This run uses the ASAP7 PDK with modified .lib files. The gates' delay, capacitance and power values were changed, so the results differ from those of the original ASAP7. The other PDK files (.lef, .gds, wire RC) are unchanged.

File: config.mk
export PLATFORM = asap7
export DESIGN_NAME = apb_master
export DESIGN_NICKNAME = d
export VERILOG_FILES = /design/src/rtl/apb_master_pkg.sv /design/src/rtl/apb_wait_timer.sv /design/src/rtl/apb_master.sv
export SDC_FILE = /design/constraint.sdc
export NUM_CORES = 1
export LEC_CHECK = 0
export BUFFER_PORTS_ARGS = -buffer_cell BUFx2_ASAP7_75t_R
export CORE_UTILIZATION = 45
export CORNER = WC
export CTS_CLUSTER_SIZE = 10
export DETAILED_ROUTE_END_ITERATION = 10
export MAX_ROUTING_LAYER = M5
export PLACE_DENSITY = 0.84
export SKIP_CTS_REPAIR_TIMING = 1
export SKIP_LAST_GASP = 1
export SLEW_MARGIN = 20
export SYNTH_ARGS = -nofsm -noshare
export SYNTH_HDL_FRONTEND = slang
export SYNTH_HIERARCHICAL = 1
export SYNTH_MINIMUM_KEEP_SIZE = 0
export SYNTH_SLANG_ARGS = --single-unit
export WC_NLDM_LIB_FILES = /design/modified/asap7sc7p5t_AO_RVT_SS_nldm_211120.lib /design/modified/asap7sc7p5t_INVBUF_RVT_SS_nldm_220122.lib /design/modified/asap7sc7p5t_OA_RVT_SS_nldm_211120.lib /design/modified/asap7sc7p5t_SIMPLE_RVT_SS_nldm_211120.lib /design/modified/asap7sc7p5t_SEQ_RVT_SS_nldm_220123.lib
File: constraint.sdc
# times in ps, capacitances in fF
create_clock -name PCLK -period 320 [get_ports PCLK]
set_input_delay 0 -clock PCLK [delete_from_list [all_inputs] [get_ports PCLK]]
set_output_delay 0 -clock PCLK [all_outputs]
set_load 2 [all_outputs]
File: src/rtl/apb_master_pkg.sv
// Shared APB requester types: FSM state encoding, command bundle and defaults.
package apb_states;

    localparam int APB_ADDR_W          = 4;
    localparam int APB_DATA_W          = 8;
    localparam int APB_TIMEOUT_DEFAULT = 16;

    typedef enum logic [1:0] {
        IDLE   = 2'd0,
        SETUP  = 2'd1,
        ACCESS = 2'd2
    } apb_state_t;

    typedef struct packed {
        logic                  write;
        logic [APB_ADDR_W-1:0] addr;
        logic [APB_DATA_W-1:0] wdata;
    } apb_cmd_t;

endpackage

File: src/rtl/apb_wait_timer.sv
// Counts ACCESS wait states and flags the cycle on which the transfer must abort.
// expired is combinational so the FSM can leave ACCESS on the TIMEOUT-th stalled cycle.
module apb_wait_timer
    import apb_states::*;
#(
    parameter int TIMEOUT = APB_TIMEOUT_DEFAULT
) (
    input  logic clk,
    input  logic rst,
    input  logic clear,
    input  logic tick,
    output logic expired
);

    localparam int CW = (TIMEOUT < 1) ? 1 : $clog2(TIMEOUT + 1);
    localparam logic [CW-1:0] LAST = (TIMEOUT < 1) ? '0 : CW'(TIMEOUT - 1);

    logic [CW-1:0] count;

    // Wait-state counter: restarts on ACCESS entry, advances on every stalled ACCESS cycle.
    always_ff @(posedge clk) begin
        if (rst || clear) begin
            count <= '0;
        end else if (tick && (TIMEOUT != 0)) begin
            count <= count + 1'b1;
        end
    end

    // The stalled cycle that would bring the count to TIMEOUT is the abort cycle.
    assign expired = (TIMEOUT != 0) && tick && (count == LAST);

endmodule

File: src/rtl/apb_master.sv
// APB requester: takes single commands on a valid/ready port, runs them through
// IDLE->SETUP->ACCESS and returns a one-cycle response pulse. A wait-state timer
// aborts transfers whose slave never raises PREADY.
module apb_master
    import apb_states::*;
#(
    parameter int DATA_WIDTH = APB_DATA_W,
    parameter int ADDR_WIDTH = APB_ADDR_W,
    parameter int TIMEOUT    = APB_TIMEOUT_DEFAULT
) (
    input  logic                  PCLK,
    input  logic                  PRESET,
    input  logic                  cmd_valid,
    output logic                  cmd_ready,
    input  logic                  cmd_write,
    input  logic [ADDR_WIDTH-1:0] cmd_addr,
    input  logic [DATA_WIDTH-1:0] cmd_wdata,
    output logic                  rsp_valid,
    output logic [DATA_WIDTH-1:0] rsp_rdata,
    output logic                  rsp_err,
    output logic                  PSELx,
    output logic                  PENABLE,
    output logic                  PWRITE,
    output logic [ADDR_WIDTH-1:0] PADDR,
    output logic [DATA_WIDTH-1:0] PWDATA,
    input  logic                  PREADY,
    input  logic [DATA_WIDTH-1:0] PRDATA
);

    apb_state_t state;
    logic       timer_clear;
    logic       timer_tick;
    logic       timer_expired;

    // Only IDLE can take a command; a reset cycle never consumes one.
    assign cmd_ready   = (state == IDLE) && !PRESET;
    assign timer_clear = (state == SETUP);
    assign timer_tick  = (state == ACCESS) && !PREADY;

    apb_wait_timer #(
        .TIMEOUT (TIMEOUT)
    ) u_wait_timer (
        .clk     (PCLK),
        .rst     (PRESET),
        .clear   (timer_clear),
        .tick    (timer_tick),
        .expired (timer_expired)
    );

    // Protocol FSM with registered APB and response outputs.
    always_ff @(posedge PCLK) begin
        if (PRESET) begin
            state     <= IDLE;
            PSELx     <= 1'b0;
            PENABLE   <= 1'b0;
            PWRITE    <= 1'b0;
            PADDR     <= '0;
            PWDATA    <= '0;
            rsp_valid <= 1'b0;
            rsp_rdata <= '0;
            rsp_err   <= 1'b0;
        end else begin
            rsp_valid <= 1'b0;
            rsp_err   <= 1'b0;
            case (state)
                IDLE: begin
                    if (cmd_valid) begin
                        PWRITE  <= cmd_write;
                        PADDR   <= cmd_addr;
                        PWDATA  <= cmd_wdata;
                        PSELx   <= 1'b1;
                        PENABLE <= 1'b0;
                        state   <= SETUP;
                    end
                end
                SETUP: begin
                    PENABLE <= 1'b1;
                    state   <= ACCESS;
                end
                ACCESS: begin
                    // PREADY takes priority over a simultaneous timeout.
                    if (PREADY) begin
                        PSELx     <= 1'b0;
                        PENABLE   <= 1'b0;
                        rsp_valid <= 1'b1;
                        rsp_rdata <= PWRITE ? '0 : PRDATA;
                        state     <= IDLE;
                    end else if (timer_expired) begin
                        PSELx     <= 1'b0;
                        PENABLE   <= 1'b0;
                        rsp_valid <= 1'b1;
                        rsp_err   <= 1'b1;
                        rsp_rdata <= '0;
                        state     <= IDLE;
                    end
                end
                default: begin
                    PSELx   <= 1'b0;
                    PENABLE <= 1'b0;
                    state   <= IDLE;
                end
            endcase
        end
    end

endmodule

File: asap7_excerpts/config.mk
# From asap7/config.mk (excerpt)
# A value set with ?= is a default, which the design's own settings replace.
export DONT_USE_CELLS          = *x1p*_ASAP7* *xp*_ASAP7*
export DONT_USE_CELLS          += SDF* ICG*
export IO_PLACER_H             ?= M4
export IO_PLACER_V             ?= M5
export MIN_ROUTING_LAYER       ?= M2
export MIN_CLK_ROUTING_LAYER   ?= M4
export MAX_ROUTING_LAYER       ?= M7
File: asap7_excerpts/tech.lef
# From asap7/lef/asap7_tech_1x_201209.lef (excerpt)
LAYER M1
  TYPE ROUTING ;
  DIRECTION VERTICAL ;
  PITCH 0.036 ;
  WIDTH 0.018 ;
END M1
LAYER M2
  TYPE ROUTING ;
  DIRECTION HORIZONTAL ;
  WIDTH 0.018 ;
  PITCH 0.045 0.036 ;
END M2
LAYER M3
  TYPE ROUTING ;
  DIRECTION VERTICAL ;
  PITCH 0.036 ;
  WIDTH 0.018 ;
END M3
LAYER M4
  TYPE ROUTING ;
  DIRECTION HORIZONTAL ;
  PITCH 0.048 ;
  WIDTH 0.024 ;
END M4
LAYER M5
  TYPE ROUTING ;
  DIRECTION VERTICAL ;
  PITCH 0.048 ;
  WIDTH 0.024 ;
END M5
LAYER M6
  TYPE ROUTING ;
  DIRECTION HORIZONTAL ;
  PITCH 0.064 ;
  WIDTH 0.032 ;
END M6
LAYER M7
  TYPE ROUTING ;
  DIRECTION VERTICAL ;
  PITCH 0.064 ;
  WIDTH 0.032 ;
  TYPE ROUTING ;
  DIRECTION VERTICAL ;
END M7
# From asap7/lef/asap7sc7p5t_28_R_1x_220121a.lef (excerpt)
SITE asap7sc7p5t
  CLASS CORE ;
  SIZE 0.054 BY 0.270 ;
END asap7sc7p5t
File: asap7_excerpts/setRC.tcl
# From asap7/setRC.tcl (excerpt)
# kohm/um and fF/um, for estimates until the routed wires are extracted.
set_layer_rc -layer M2 -resistance 4.62311E-02 -capacitance 1.84542E-01
set_layer_rc -layer M3 -resistance 3.63251E-02 -capacitance 1.53955E-01
set_layer_rc -layer M4 -resistance 2.03083E-02 -capacitance 1.89434E-01
set_layer_rc -layer M5 -resistance 1.93005E-02 -capacitance 1.71593E-01
set_layer_rc -layer M6 -resistance 1.18619E-02 -capacitance 1.76146E-01
set_layer_rc -layer M7 -resistance 1.25311E-02 -capacitance 1.47030E-01
set_wire_rc -signal -resistance 3.23151E-02 -capacitance 1.73323E-01
set_wire_rc -clock -resistance 5.13971E-02 -capacitance 1.44549E-01
File: asap7_excerpts/modified/cells.lib
/* modified .lib (not the original values) */
/* Excerpt of the modified library that the flow read. It holds, for a selection of cell families,
   the type with the most instances after synthesis of run 1. It also covers part of the worst setup
   path after synthesis of run 1. Some of that path's arcs have their delay table, with only the
   index points near the path's slews and loads. Where several tables fit an arc's edges, the
   slowest sets its delay; tables that set no delay on this path are left out. The other tables are
   samples, cut to their first index points. All files have the units and conditions of the first.
   Other cells, attributes and tables are omitted. */
/* /design/modified/asap7sc7p5t_AO_RVT_SS_nldm_211120.lib (modified) */
library (asap7sc7p5t_AO_RVT_SS_nldm_211120) {
  delay_model : table_lookup;
  capacitive_load_unit (1,ff);
  leakage_power_unit : "1pW";
  time_unit : "1ps";
  voltage_unit : "1V";
  input_threshold_pct_fall : 50;
  input_threshold_pct_rise : 50;
  nom_voltage : 0.63;
  output_threshold_pct_fall : 50;
  output_threshold_pct_rise : 50;
  slew_lower_threshold_pct_fall : 10;
  slew_lower_threshold_pct_rise : 10;
  slew_upper_threshold_pct_fall : 90;
  slew_upper_threshold_pct_rise : 90;
  lu_table_template (delay_template_7x7_x1) {
    variable_1 : input_net_transition;
    variable_2 : total_output_net_capacitance;
  }
  cell (AO32x1_ASAP7_75t_R) {
    area : 0.11664;
    leakage_power () {
      value : 2275.78;
    }
    pin (Y) {
      direction : output;
      function : "(A1 * A2 * A3) + (B1 * B2)";
      timing () {
        related_pin : "A3";
        timing_sense : positive_unate;
        timing_type : combinational;
        when : "(A1 * A2 * B1 * !B2)";
        cell_fall (delay_template_7x7_x1) {
          index_1 ("20, 40, 80");
          index_2 ("0.72, 1.44");
          values ( \
            "44.1164, 48.9316", \
            "48.6886, 53.5095", \
            "57.1552, 62.0802" \
          );
        }
      }
    }
    pin (A1) {
      direction : input;
      capacitance : 0.63509;
    }
    pin (A2) {
      direction : input;
      capacitance : 0.520681;
    }
    pin (A3) {
      direction : input;
      capacitance : 0.586369;
    }
    pin (B1) {
      direction : input;
      capacitance : 0.564933;
    }
    pin (B2) {
      direction : input;
      capacitance : 0.507408;
    }
  }
}
/* /design/modified/asap7sc7p5t_INVBUF_RVT_SS_nldm_220122.lib (modified) */
library (asap7sc7p5t_INVBUF_RVT_SS_nldm_211120) {
  lu_table_template (delay_template_7x7_x1) {
    variable_1 : input_net_transition;
    variable_2 : total_output_net_capacitance;
  }
  power_lut_template (power_template_7x7_x1) {
    variable_1 : input_transition_time;
    variable_2 : total_output_net_capacitance;
  }
  cell (BUFx6f_ASAP7_75t_R) {
    area : 0.1458;
    leakage_power () {
      value : 7751.06;
    }
    pin (Y) {
      direction : output;
      function : "A";
      timing () {
        related_pin : "A";
        timing_sense : positive_unate;
        timing_type : combinational;
        cell_fall (delay_template_7x7_x1) {
          index_1 ("20, 40");
          index_2 ("5.76, 11.52, 23.04");
          values ( \
            "22.5347, 26.4867, 33.4833", \
            "27.3673, 31.2985, 38.2702" \
          );
        }
      }
    }
    pin (A) {
      direction : input;
      capacitance : 1.07447;
    }
  }
  cell (INVx1_ASAP7_75t_R) {
    area : 0.04374;
    leakage_power () {
      value : 495.011;
    }
    pin (Y) {
      direction : output;
      function : "!A";
      timing () {
        related_pin : "A";
        timing_sense : negative_unate;
        timing_type : combinational;
        cell_rise (delay_template_7x7_x1) {
          index_1 ("5, 10");
          index_2 ("1.44, 2.88, 5.76");
          values ( \
            "10.0901, 16.4763, 29.1969", \
            "11.3333, 17.7269, 30.4294" \
          );
        }
      }
      internal_power () {
        related_pin : "A";
        rise_power (power_template_7x7_x1) {
          index_1 ("5, 10");
          index_2 ("0.72, 1.44, 2.88");
          values ( \
            "0.159158, 0.161615, 0.163362", \
            "0.154608, 0.158111, 0.160169" \
          );
        }
      }
    }
    pin (A) {
      direction : input;
      capacitance : 0.630855;
    }
  }
}
/* /design/modified/asap7sc7p5t_OA_RVT_SS_nldm_211120.lib (modified) */
library (asap7sc7p5t_OA_RVT_SS_nldm_211120) {
  lu_table_template (delay_template_7x7_x1) {
    variable_1 : input_net_transition;
    variable_2 : total_output_net_capacitance;
  }
  power_lut_template (power_template_7x7_x1) {
    variable_1 : input_transition_time;
    variable_2 : total_output_net_capacitance;
  }
  cell (OA211x2_ASAP7_75t_R) {
    area : 0.11664;
    leakage_power () {
      value : 2446.74;
    }
    pin (Y) {
      direction : output;
      function : "(A1 * B * C) + (A2 * B * C)";
      timing () {
        related_pin : "A1";
        timing_sense : positive_unate;
        timing_type : combinational;
        cell_rise (delay_template_7x7_x1) {
          index_1 ("5, 10");
          index_2 ("1.44, 2.88");
          values ( \
            "38.5906, 45.2456", \
            "40.0058, 46.6445" \
          );
        }
      }
      internal_power () {
        related_pin : "C";
        when : "(!A1 * A2 * B)";
        rise_power (power_template_7x7_x1) {
          index_1 ("5, 10, 20");
          index_2 ("1.44, 2.88");
          values ( \
            "0.253799, 0.26045", \
            "0.252606, 0.259276", \
            "0.250504, 0.257704" \
          );
        }
      }
    }
    pin (A1) {
      direction : input;
      capacitance : 0.49777;
    }
    pin (A2) {
      direction : input;
      capacitance : 0.529543;
    }
    pin (B) {
      direction : input;
      capacitance : 0.401436;
    }
    pin (C) {
      direction : input;
      capacitance : 0.412672;
    }
  }
}
/* /design/modified/asap7sc7p5t_SIMPLE_RVT_SS_nldm_211120.lib (modified) */
library (asap7sc7p5t_SIMPLE_RVT_SS_nldm_211120) {
  lu_table_template (delay_template_7x7_x1) {
    variable_1 : input_net_transition;
    variable_2 : total_output_net_capacitance;
  }
  cell (AND3x1_ASAP7_75t_R) {
    area : 0.08748;
    leakage_power () {
      value : 1357.02;
    }
    pin (Y) {
      direction : output;
      function : "(A * B * C)";
      timing () {
        related_pin : "A";
        timing_sense : positive_unate;
        timing_type : combinational;
        cell_rise (delay_template_7x7_x1) {
          index_1 ("10, 20, 40");
          index_2 ("0.72, 1.44, 2.88");
          values ( \
            "22.5017, 26.4229, 33.2856", \
            "24.3778, 28.3106, 35.1684", \
            "28.3042, 32.2246, 39.077" \
          );
        }
      }
    }
    pin (A) {
      direction : input;
      capacitance : 0.718755;
    }
    pin (B) {
      direction : input;
      capacitance : 0.669584;
    }
    pin (C) {
      direction : input;
      capacitance : 0.668549;
    }
  }
  cell (NAND2x1_ASAP7_75t_R) {
    area : 0.08748;
    leakage_power () {
      value : 1285.07;
    }
    pin (Y) {
      direction : output;
      function : "(!A) + (!B)";
      timing () {
        related_pin : "A";
        timing_sense : negative_unate;
        timing_type : combinational;
        cell_rise (delay_template_7x7_x1) {
          index_1 ("5, 10, 20");
          index_2 ("0.72, 1.44");
          values ( \
            "15.0962, 19.883", \
            "16.7544, 21.5823", \
            "20.3222, 25.1208" \
          );
        }
      }
    }
    pin (A) {
      direction : input;
      capacitance : 1.23012;
    }
    pin (B) {
      direction : input;
      capacitance : 1.22951;
    }
  }
  cell (NOR2x1_ASAP7_75t_R) {
    area : 0.08748;
    leakage_power () {
      value : 1541.88;
    }
    pin (Y) {
      direction : output;
      function : "(!A * !B)";
      timing () {
        related_pin : "B";
        timing_sense : negative_unate;
        timing_type : combinational;
        cell_fall (delay_template_7x7_x1) {
          index_1 ("10, 20, 40, 80");
          index_2 ("2.88, 5.76");
          values ( \
            "13.6476, 22.0511", \
            "15.845, 24.3064", \
            "20.3578, 28.8275", \
            "27.8249, 38.0403" \
          );
        }
      }
    }
    pin (A) {
      direction : input;
      capacitance : 1.14705;
    }
    pin (B) {
      direction : input;
      capacitance : 1.1659;
    }
  }
  cell (OR3x1_ASAP7_75t_R) {
    area : 0.08748;
    leakage_power () {
      value : 1165.69;
    }
    pin (Y) {
      direction : output;
      function : "(A) + (B) + (C)";
    }
    pin (A) {
      direction : input;
      capacitance : 0.653523;
    }
    pin (B) {
      direction : input;
      capacitance : 0.607975;
    }
    pin (C) {
      direction : input;
      capacitance : 0.608595;
    }
  }
  cell (OR5x2_ASAP7_75t_R) {
    area : 0.13122;
    pin (Y) {
      direction : output;
      function : "(A) + (B) + (C) + (D) + (E)";
      timing () {
        related_pin : "A";
        timing_sense : positive_unate;
        timing_type : combinational;
        cell_fall (delay_template_7x7_x1) {
          index_1 ("10, 20");
          index_2 ("2.88, 5.76");
          values ( \
            "53.4762, 61.5528", \
            "54.5234, 62.5666" \
          );
        }
      }
    }
    pin (A) {
      direction : input;
      capacitance : 0.57403;
    }
    pin (B) {
      direction : input;
      capacitance : 0.514167;
    }
    pin (C) {
      direction : input;
      capacitance : 0.512201;
    }
    pin (D) {
      direction : input;
      capacitance : 0.51499;
    }
    pin (E) {
      direction : input;
      capacitance : 0.55992;
    }
  }
  cell (XNOR2x1_ASAP7_75t_R) {
    area : 0.17496;
    leakage_power () {
      value : 2459.49;
    }
    pin (Y) {
      direction : output;
      function : "(A * B) + (!A * !B)";
      timing () {
        related_pin : "A";
        timing_sense : positive_unate;
        timing_type : combinational;
        when : "B";
        cell_rise (delay_template_7x7_x1) {
          index_1 ("5, 10");
          index_2 ("0.72, 1.44, 2.88");
          values ( \
            "25.4999, 28.5725, 33.6086", \
            "26.7962, 29.7974, 35.0179" \
          );
        }
      }
    }
    pin (A) {
      direction : input;
      capacitance : 1.60206;
    }
    pin (B) {
      direction : input;
      capacitance : 1.61221;
    }
  }
}
/* /design/modified/asap7sc7p5t_SEQ_RVT_SS_nldm_220123.lib (modified) */
library (asap7sc7p5t_SEQ_RVT_SS_nldm_220123) {
  lu_table_template (delay_template_7x7) {
    variable_1 : input_net_transition;
    variable_2 : total_output_net_capacitance;
  }
  power_lut_template (passive_power_template_7x1) {
    variable_1 : input_transition_time;
  }
  cell (DFFHQNx1_ASAP7_75t_R) {
    area : 0.2916;
    leakage_power () {
      value : 2864.9;
    }
    pin (QN) {
      direction : output;
      function : "IQN";
      timing () {
        related_pin : "CLK";
        timing_sense : non_unate;
        timing_type : rising_edge;
        cell_fall (delay_template_7x7) {
          index_1 ("5, 10");
          index_2 ("0.72, 1.44");
          values ( \
            "62.7384, 70.2989", \
            "64.3881, 71.9447" \
          );
        }
      }
    }
    pin (CLK) {
      direction : input;
      capacitance : 0.562764;
      internal_power () {
        when : "(!D * !QN)";
        fall_power (passive_power_template_7x1) {
          index_1 ("5, 10");
          values ( \
            "0.604745, 0.601927" \
          );
        }
      }
    }
    pin (D) {
      direction : input;
      capacitance : 0.661155;
    }
    ff (IQN,IQNN) {
      clocked_on : "CLK";
      next_state : "!D";
    }
  }
}
The following results are with the modified .lib, not the original.
==> Word-level counts from Yosys, hierarchy flattened <==
Index checks and enable logic that the tools add are counted.
{ "totals": {"ff_bits": 32, "output_inout_bits": 26, "wordCells": 47} }
{ "op_classes": {"add_sub_neg": 1, "n_eq_ne": 5, "mux": 15, "bitwise": 2, "n_reduce_logical": 14} }
{ "op_table": {"columns": ["cell", "n"], "rows": [
  ["$mux 8", 3],
  ["$mux 1", 6],
  ["$mux 2", 3],
  ["$pmux 1 s3", 2],
  ["$pmux 2 s3", 1],
  ["$reduce_and 2->1", 3],
  ["$add 5x1->5 const B", 1],
  ["$eq 5x4->1 const B", 1],
  ["$logic_and 1x1->1", 3],
  ["$ne 3x3->1 const B", 1],
  ["$reduce_and 3->1", 1],
  ["$reduce_or 3->1", 1],
  ["$eq 2x1->1 const B", 1],
  ["$eq 2x2->1 const B", 1],
  ["$logic_not 1->1", 2],
  ["$logic_not 2->1", 1],
  ["$ne 2x2->1 const B", 1],
  ["$not 1->1", 2],
  ["$reduce_bool 2->1", 1],
  ["$reduce_or 2->1", 1],
  ["$logic_or 1x1->1", 1]
]} }

==> Depth between registers and ports, before layout <==
Gate-level depths: netlist of run 1.
{ "depth": {"ltp_word": 6, "mapped_depth": 10} }

==> By module <==
The synthesis of run 1 kept the hierarchy.
{ "modules_own_cells": {"columns": ["mod", "n_inst", "cells_per_inst", "area_each_um2", "seq_area_each_um2"], "rows": [
  ["apb_master", 1, 111, 15.105, 7.582],
  ["apb_wait_timer", 1, 24, 3.237, 1.458]
]} }

==> Worst setup path after synthesis of run 1 <==
OpenSTA, ideal clock, no wires.
{ "synth_timing": {"path_type": "reg-to-reg", "start": "register PENABLE (netlist name)", "end": "register rsp_rdata[0]", "setup_ps": 9.1, "arrival_ps": 360.9, "t_required_ps": 310.9, "slack_ps": -50.0, "stages_incl_launch_ff": 11, "period_less_slack_ps": 370.0, "cell_sequence": "DFFHQNx1 -> BUFx6f -> INVx2 -> AND3x1 -> INVx2 -> OR5x2 -> OR2x2 -> INVx1 -> NOR2x1 -> OR3x1 -> AO32x1"} }
{ "synth_rtl": {"columns": ["element", "line", "rtl"], "rows": [
  ["end signal, assigned", "apb_master.sv:86", "rsp_rdata <= PWRITE ? '0 : PRDATA;"],
  ["end, declared", "apb_master.sv:19", "output logic [DATA_WIDTH-1:0] rsp_rdata,"]
]} }

==> Cells and area after synthesis of run 1, for the excerpt's cell types <==
{ "synth_cells_by_type": {"columns": ["cell_type", "n", "total_area_um2"], "rows": [
  ["DFFHQNx1", 31, 9.040],
  ["INVx1", 30, 1.312],
  ["NAND2x1", 15, 1.312],
  ["OA211x2", 13, 1.516],
  ["AO32x1", 7, 0.816],
  ["AND3x1", 7, 0.612],
  ["NOR2x1", 4, 0.350],
  ["OR3x1", 3, 0.262],
  ["BUFx6f", 2, 0.292],
  ["XNOR2x1", 1, 0.175],
  ["OR5x2", 1, 0.131],
  ["other types (14)", 21, 2.522],
  ["total", 135, 18.342]
]} }

==> Worst setup path after synthesis of run 1, arc by arc <==
OpenSTA, ideal clock, no wires.
{ "synth_path_start": {"path_type": "reg-to-reg", "launch_clk_at_ps": 0.0} }
{ "synth_path_arcs": {"columns": ["cell_type", "arc", "edges", "in_slew_ps", "fanout", "output_load_fF", "cell_delay_ps"], "rows": [
  ["DFFHQNx1", "CLK to QN", "rise to fall", 0.0, 1, 1.07, 64.8],
  ["BUFx6f", "A to Y", "fall to fall", 32.1, 7, 7.99, 27.0],
  ["INVx2", "A to Y", "fall to rise", 14.7, 6, 5.14, 17.0],
  ["AND3x1", "A to Y", "rise to rise", 27.1, 3, 2.44, 34.4],
  ["INVx2", "A to Y", "rise to fall", 29.1, 5, 3.56, 14.7],
  ["OR5x2", "A to Y", "fall to fall", 16.3, 3, 2.91, 54.2],
  ["OR2x2", "B to Y", "fall to fall", 26.6, 1, 0.63, 24.3],
  ["INVx1", "A to Y", "fall to rise", 8.8, 2, 1.84, 12.8],
  ["NOR2x1", "B to Y", "rise to fall", 20.5, 4, 2.96, 16.2],
  ["OR3x1", "C to Y", "fall to fall", 22.3, 8, 5.23, 47.3],
  ["AO32x1", "A3 to Y", "fall to fall", 39.6, 1, 0.65, 48.1]
]} }
{ "synth_capture": {"arrival_ps": 360.9, "t_required_ps": 310.9, "slack_ps": -50.0} }

The following results are with the modified .lib, not the original.
==> impl_results.md, run 1 <==
* WL M4 at 37 um
* Leading area contributor after synthesis: DFFHQNx1
* Dpl ws at -9.389 ps
* Mapped Area at 18.34 sq um
* Number of routed nets with antenna violations at 0
* Root buf cell: BUFx2
* Fillers at 193
* Fin cells at 284
* GR Util M3 at 0.1207
* Vias at 1543
* Die area at 70.29 sq um
* Top-count cell post-synth: DFFHQNx1
* Crit path DAT at 387 ps
* Worst setup margin at -17.64 ps
* Asr flop ratio synth at 0
* CTS tree: built
* Unique masters post-synth at 25
* Max Fclk at 2962 MHz
* Clock latency on the worst-skew pair at 53 ps
* TritonCTS buffer count at 5
* Simple-Gate Fraction of Synth Area at 0.2091
* Starting Density at 0.4675
* Clock Pin Slew Worst Setup and Hold Paths at 39 ps
* Worst path max stage delay at 97 ps
* Rel. slew slack at 0.7910
* Top Ports at 51
* Share of layout cells above drive strength 1 at 0.5840
* Clock Path Buffers at 2
* CP cell instances: INVx5, AND3x4, INVx4, OR5x2, OR2x2, INVx2, NOR2x2, OR3x2, AO32x1
* DR DRC count at 0
* Avg WL per Cell at 1.454 um
* Chip Height at 8.384 um
* Final hold violation count at 0
* Placed cells at 236
* CP Data Required Time at 369 ps
* Failing checks: negative setup slack
* Num rows at 23
* Port Buffers at 50
* Flops & latches, synth at 31
* Synthesized Nets at 160
* Final wirelength at 413 um
* Die width at 8.384 um
* Outcome: complete, but fails checks
* Nets at 262
* Core area at 39.23 sq um
* Tmin final at 337.6 ps
* Drt pass-1 iters at 2
* WL M2 at 160 um
* Routed wl M3 at 199 um
* Hold crit path type: input port to register
* Largest net degree at the start of global routing at 28
* Max cap viols at 0
* Setup crit start kind: register
* Sequential share of the synthesized area at 0.4928
* Tightest Pin Transition at 66.89 ps
* Leakage at 397.3 nW
* Final Setup Violations at 7
* Compound-gate portion of the synthesized area at 0.1677
* First-pass GRT wire length at 575 um
* Busiest grt layer: M2
* # diodes at 0
* Top FF cell, synth: DFFHQNx1
* Largest cells by area after synthesis: DFFHQNx1, OA211x2, INVx1
* Post-synthesis adder-cell area fraction at 0
* Post-synth top area share at 0.4928
* H-tree levels at 2
* CP Max Fanout at 8
* Syn Inst Count at 135
* YS warnings at 33
* Register cell area after layout at 9.040 sq um
* WS Path Type: register to register
* Max VDD drop at 3.876 mV
* Avg Inst Size Synth at 0.1359 sq um
* Most instantiated cells after synthesis: DFFHQNx1, INVx1, NAND2x1
* DR vias/cell at 5.433
* Crit end category: register
* Final period util at 1.055
* DP Wirelength at 264.7 um
* Multi-input gate area at 7.275 sq um
* Pwr dens at 9802 mW/mm^2
* Overall global routing resource usage at 0.08691
* Clock sink count at 31
* Placer Congestion at 0.5375
* Setup Skew at 5.389 ps
* Vias in the first global route at 1306
* RSZ-0062 raised after global routing: yes
* M4 usage at 0.04082
* DRT iter0 DRCs at 7
* Largest family of logic cells by synthesized area: simple AND/OR/NAND/NOR gates
* Synth-to-Final Area Change at 50.71%
* CP max stage cell: DFFHQNx1
* Grt M2 use at 0.1418
* GRT overflow at 0
* Final-report max-slew violation count at 0
* XOR/XNOR share of the synthesized area at 0.009539
-- flip-flops by register name (all words and copies together) (netlist names) --
name	count
PWDATA	8
PWRITE	1
rsp_err	1
u_wait_timer/count	5
rsp_valid	1
PENABLE	1
PADDR	4
rsp_rdata	8
state	1
PSELx	1
-- routing by layer --
metal | up-vias | part of all wire
M1 | 649 | -
M2 | 795 | 0.39
M3 | 82 | 0.48
M4 | 17 | 0.090
M5 | 0 | 0.041
M6 | 0 | 0
M7 | - | 0
-- path summary, 6_finish.rpt --
path | start | slack (ps) | to | cells past startpoint
max | PENABLE | -18 | rsp_rdata[1] | 9
min | PRESET | 3 | rsp_valid | 5
max reg2reg | PENABLE | -18 | rsp_rdata[1] | 9
min reg2reg | rsp_rdata[5] | 88 | rsp_rdata[5] | 2
-- metrics by stage --
step / utilization / area [sq um] / total power, W / TNS [ps] / hold WS [ps]
floorplan: - / 18.62 / 0.0001659 / -165.1 / -8.921
global placement: 0.6076 / 23.84 / 0.0001794 / -30.67 / 17.68
detailed placement: 0.6076 / 23.84 / 0.0001796 / -50.17 / 17.59
CTS: 0.6299 / 24.71 / 0.0002629 / -92.06 / -46.29
global route: 0.7046 / 27.64 / 0.0002769 / -144.9 / 0.8880
finish: 0.7046 / 27.64 / 0.0002710 / -103.8 / 3.210
-- area by class of cell --
| type | instances | area share |
|---|---|---|
| clock inverters | 1 | 0.003692 |
| inverters | 32 | 0.05485 |
| well taps | 46 | 0.04852 |
| flip-flops and latches | 31 | 0.3270 |
| clock buffers | 7 | 0.02795 |
| multi-input cells | 66 | 0.2632 |
| repair buffers | 101 | 0.2748 |
-- power by group --
group          internal (W)   total, W  switching (W)
logic             0.0000319  0.0000512      0.0000190
clock network     0.0000508  0.0000872      0.0000363
registers          0.000129   0.000133     0.00000373
total              0.000212   0.000271      0.0000590
-- cells in the final DEF, fill, tap and decap left out, types with 2 or more instances in the layout --
cell / instances
INVx1: 29
BUFx3: 11
OA211x2: 13
AND3x1: 6
BUFx2: 94
NOR2x1: 3
AO32x1: 7
OR3x1: 2
DFFHQNx1: 31
INVx5: 2
OA21x2: 4
AND5x1: 3
BUFx10: 2
NAND2x1: 15
-- logic make-up (layout without fill, tap and decap cells) --
kind of cell    count (synthesis)  in the layout
buf+inv                        38            141
compound gates                 26             26
flops                          31             31
xor+xnor                        1              1
simple gates                   39             39
-- worst max-delay path: cells and delay by family (launching register included) --
family / cells / cell delay (ps)
and+or+nand+nor: 5 / 159
DFF: 1 / 97
buffers and inverters: 3 / 29
AOI/OAI and AO/OA: 1 / 47
Power figures use the tool's default switching activity.
==> inputs of run 2 (changes only) <==
- SKIP_LAST_GASP: 1 -> default
- clock period: 320 -> 270 ps (I/O delays scaled with it)
The following results are with the modified .lib, not the original.
==> impl_results.md, run 2 (synthesis results as in run 1) <==
* First-pass GRT wire length at 573 um (-0.35%)
* Worst reg2reg setup slack at -58 ps (-40 ps)
* DRT iter0 DRCs at 18 (+11)
* CP Data Required Time at 317 ps (-52 ps)
* DR vias/cell at 5.474 (+0.76%)
* Worst path max stage delay at 71 ps (-26 ps)
* Final wirelength at 428 um (+3.6%)
* Area of placed instances at 24.45 sq um (+2.6%)
* H-tree levels at 2 (unchanged)
* Tightest Pin Transition at 66.11 ps (-0.7777 ps)
* Starting Density at 0.4675 (unchanged)
* Vias at 1593 (+3.2%)
* Setup Skew at 5.237 ps (-0.1520 ps)
* Pwr dens at 10820 mW/mm^2 (+10%)
* Crit path launch: PENABLE
* CP Capture Point: rsp_rdata[0]
* Hold crit path type: input port to register
* Chip Height at 8.384 um (unchanged)
* Core area at 39.23 sq um (unchanged)
* Crit path buf inv count at 4 (+1)
* Die area at 70.29 sq um (unchanged)
* Tmin final at 327.8 ps (-9.867 ps)
* Share of layout cells above drive strength 1 at 0.5959 (+0.01188)
* Top Ports at 51 (unchanged)
* Max Fclk at 3051 MHz (+3.0%)
* Synth-to-Final Area Change at 53.81%
* Final-report max-slew violation count at 0 (unchanged)
* Overall global routing resource usage at 0.08526 (-0.001649)
* Root buf cell: BUFx2
* Crit end category: register
* CP Max Fanout at 8 (unchanged)
* Worst setup margin at -57.78 ps (-40.13 ps)
* Nets at 269 (+2.7%)
* Clock Pin Slew Worst Setup and Hold Paths at 37 ps (about the same)
* Num rows at 23 (unchanged)
* Fillers at 178 (-7.8%)
* Number of routed nets with antenna violations at 0 (unchanged)
* Clock sink count at 31 (unchanged)
* RSZ-0062 raised after global routing: yes
* Cell family with most CP delay: simple AND/OR/NAND/NOR gates
* Overall power at 0.0003052 W (+13%)
* Final Setup Violations at 13 (+6)
* CP cell instances: BUFx3, INVx5, AND3x4, INVx4, OR5x2, OR2x2, INVx2, NOR2x2, OR3x2, AO32x1
* Drt pass-1 iters at 4 (+2)
* Commonest non-fill, non-tap cell in the layout: BUFx2
* FF-to-FF End: rsp_rdata[0]
* CTS tree: built
* FF-to-FF Start: PENABLE
* Max VDD drop at 4.820 mV (+24%)
* Max cap viols at 0 (unchanged)
* DR DRC count at 0 (unchanged)
* Clock Path Buffers at 2 (unchanged)
* Rel. slew slack at 0.7934 (+0.002431)
* FF-to-FF path depth at 10 (+1)
* TritonCTS buffer count at 5 (unchanged)
* WS Path Type: register to register
* Leakage at 415.9 nW (+4.7%)
* Crit path DAT at 375 ps (-12 ps)
* Placer Congestion at 0.5726 (+6.5%)
* Avg WL per Cell at 1.471 um (+1.1%)
* Setup TNS at -532.4 ps (-428.6 ps)
* Crit path depth at 10 (+1)
* CP max stage cell: DFFHQNx1
* # diodes at 0 (unchanged)
* Port Buffers at 50 (unchanged)
* Final period util at 1.214 (+0.1589)
* Largest regs: PWDATA (8), rsp_rdata (8), u_wait_timer/count (5)
* Clock latency on the worst-skew pair at 52 ps (about the same)
* Largest net degree at the start of global routing at 27 (-3.6%)
* Final instance area at 28.21 sq um (+2.1%)
* Final hold violation count at 0 (unchanged)
* Setup crit start kind: register
* Die width at 8.384 um (unchanged)
* Most frequent cells in the layout: BUFx2, DFFHQNx1, INVx1
* Outcome: complete, but fails checks
* DP Wirelength at 272.3 um (+2.9%)
* Failing checks: negative setup slack
* GRT overflow at 0 (unchanged)
* Vias in the first global route at 1382 (+5.8%)
## run 2: cell types whose count changed in the layout (fill, tap and decap cells not counted), sizes merged
cell  before  now
BUF      108  115
## run 2: per-layer routing
metal	routed length, um	up-vias	global-route usage
M7	0	-	-
M6	0	0	-
M5	12	0	0.02205
M4	55	18	0.03782
M3	206	108	0.1202
M2	153	804	0.1424
M1	-	663	-
## run 2: report_power, final
group | internal (W) | switching, W | leakage [nW]
clock | 0.0000425 | 0.0000403 | 13.0
combinational | 0.0000413 | 0.0000236 | 328
sequential | 0.000153 | 0.00000421 | 75.3
## run 2: stage by stage
stage | cells | hold WS (ps) | setup slack (ps) | utilization
after floorplan | 135 | -8.921 | -71.77 | -
after global placement | 243 | 16.94 | -49.17 | 0.6232
after detailed placement | 243 | 16.17 | -53.60 | 0.6232
after CTS | 251 | -47.25 | -58.79 | 0.6403
after global routing | 291 | 0.2555 | -64.60 | 0.7191
final | 291 | 1.737 | -57.78 | 0.7191
## run 2: worst register-to-register path, delay by kind of cell, from the launching register on
family | cells | stage delay (ps)
simple gates | 5 | 155
compound gates | 1 | 46
buf+inv | 4 | 51
flops | 1 | 71
## run 2: area by class of cell
cell class / instances / area, sq um / share of cell area
clock buffer: 7 / 0.5978 / 0.02119
clock inverter: 1 / 0.07290 / 0.002584
inverter: 32 / 1.516 / 0.05375
multi-input combinational: 66 / 7.275 / 0.2579
sequential: 31 / 9.040 / 0.3204
tap: 46 / 1.341 / 0.04755
timing repair buffer: 108 / 8.369 / 0.2966
## run 2: worst min-delay path by stage
stage / start / endpoint / slack, ps / cells after the start
2_1_floorplan: PRESET / rsp_valid / -9 / 1
3_3_place_gp: PRESET / rsp_valid / 17 / 2
3_5_place_dp: PRESET / rsp_valid / 16 / 2
4_1_cts: PRESET / rsp_valid / -47 / 2
5_1_grt: PRDATA[6] / rsp_rdata[6] / 0.3 / 4
6_report: cmd_valid / state[0] / 2 / 4
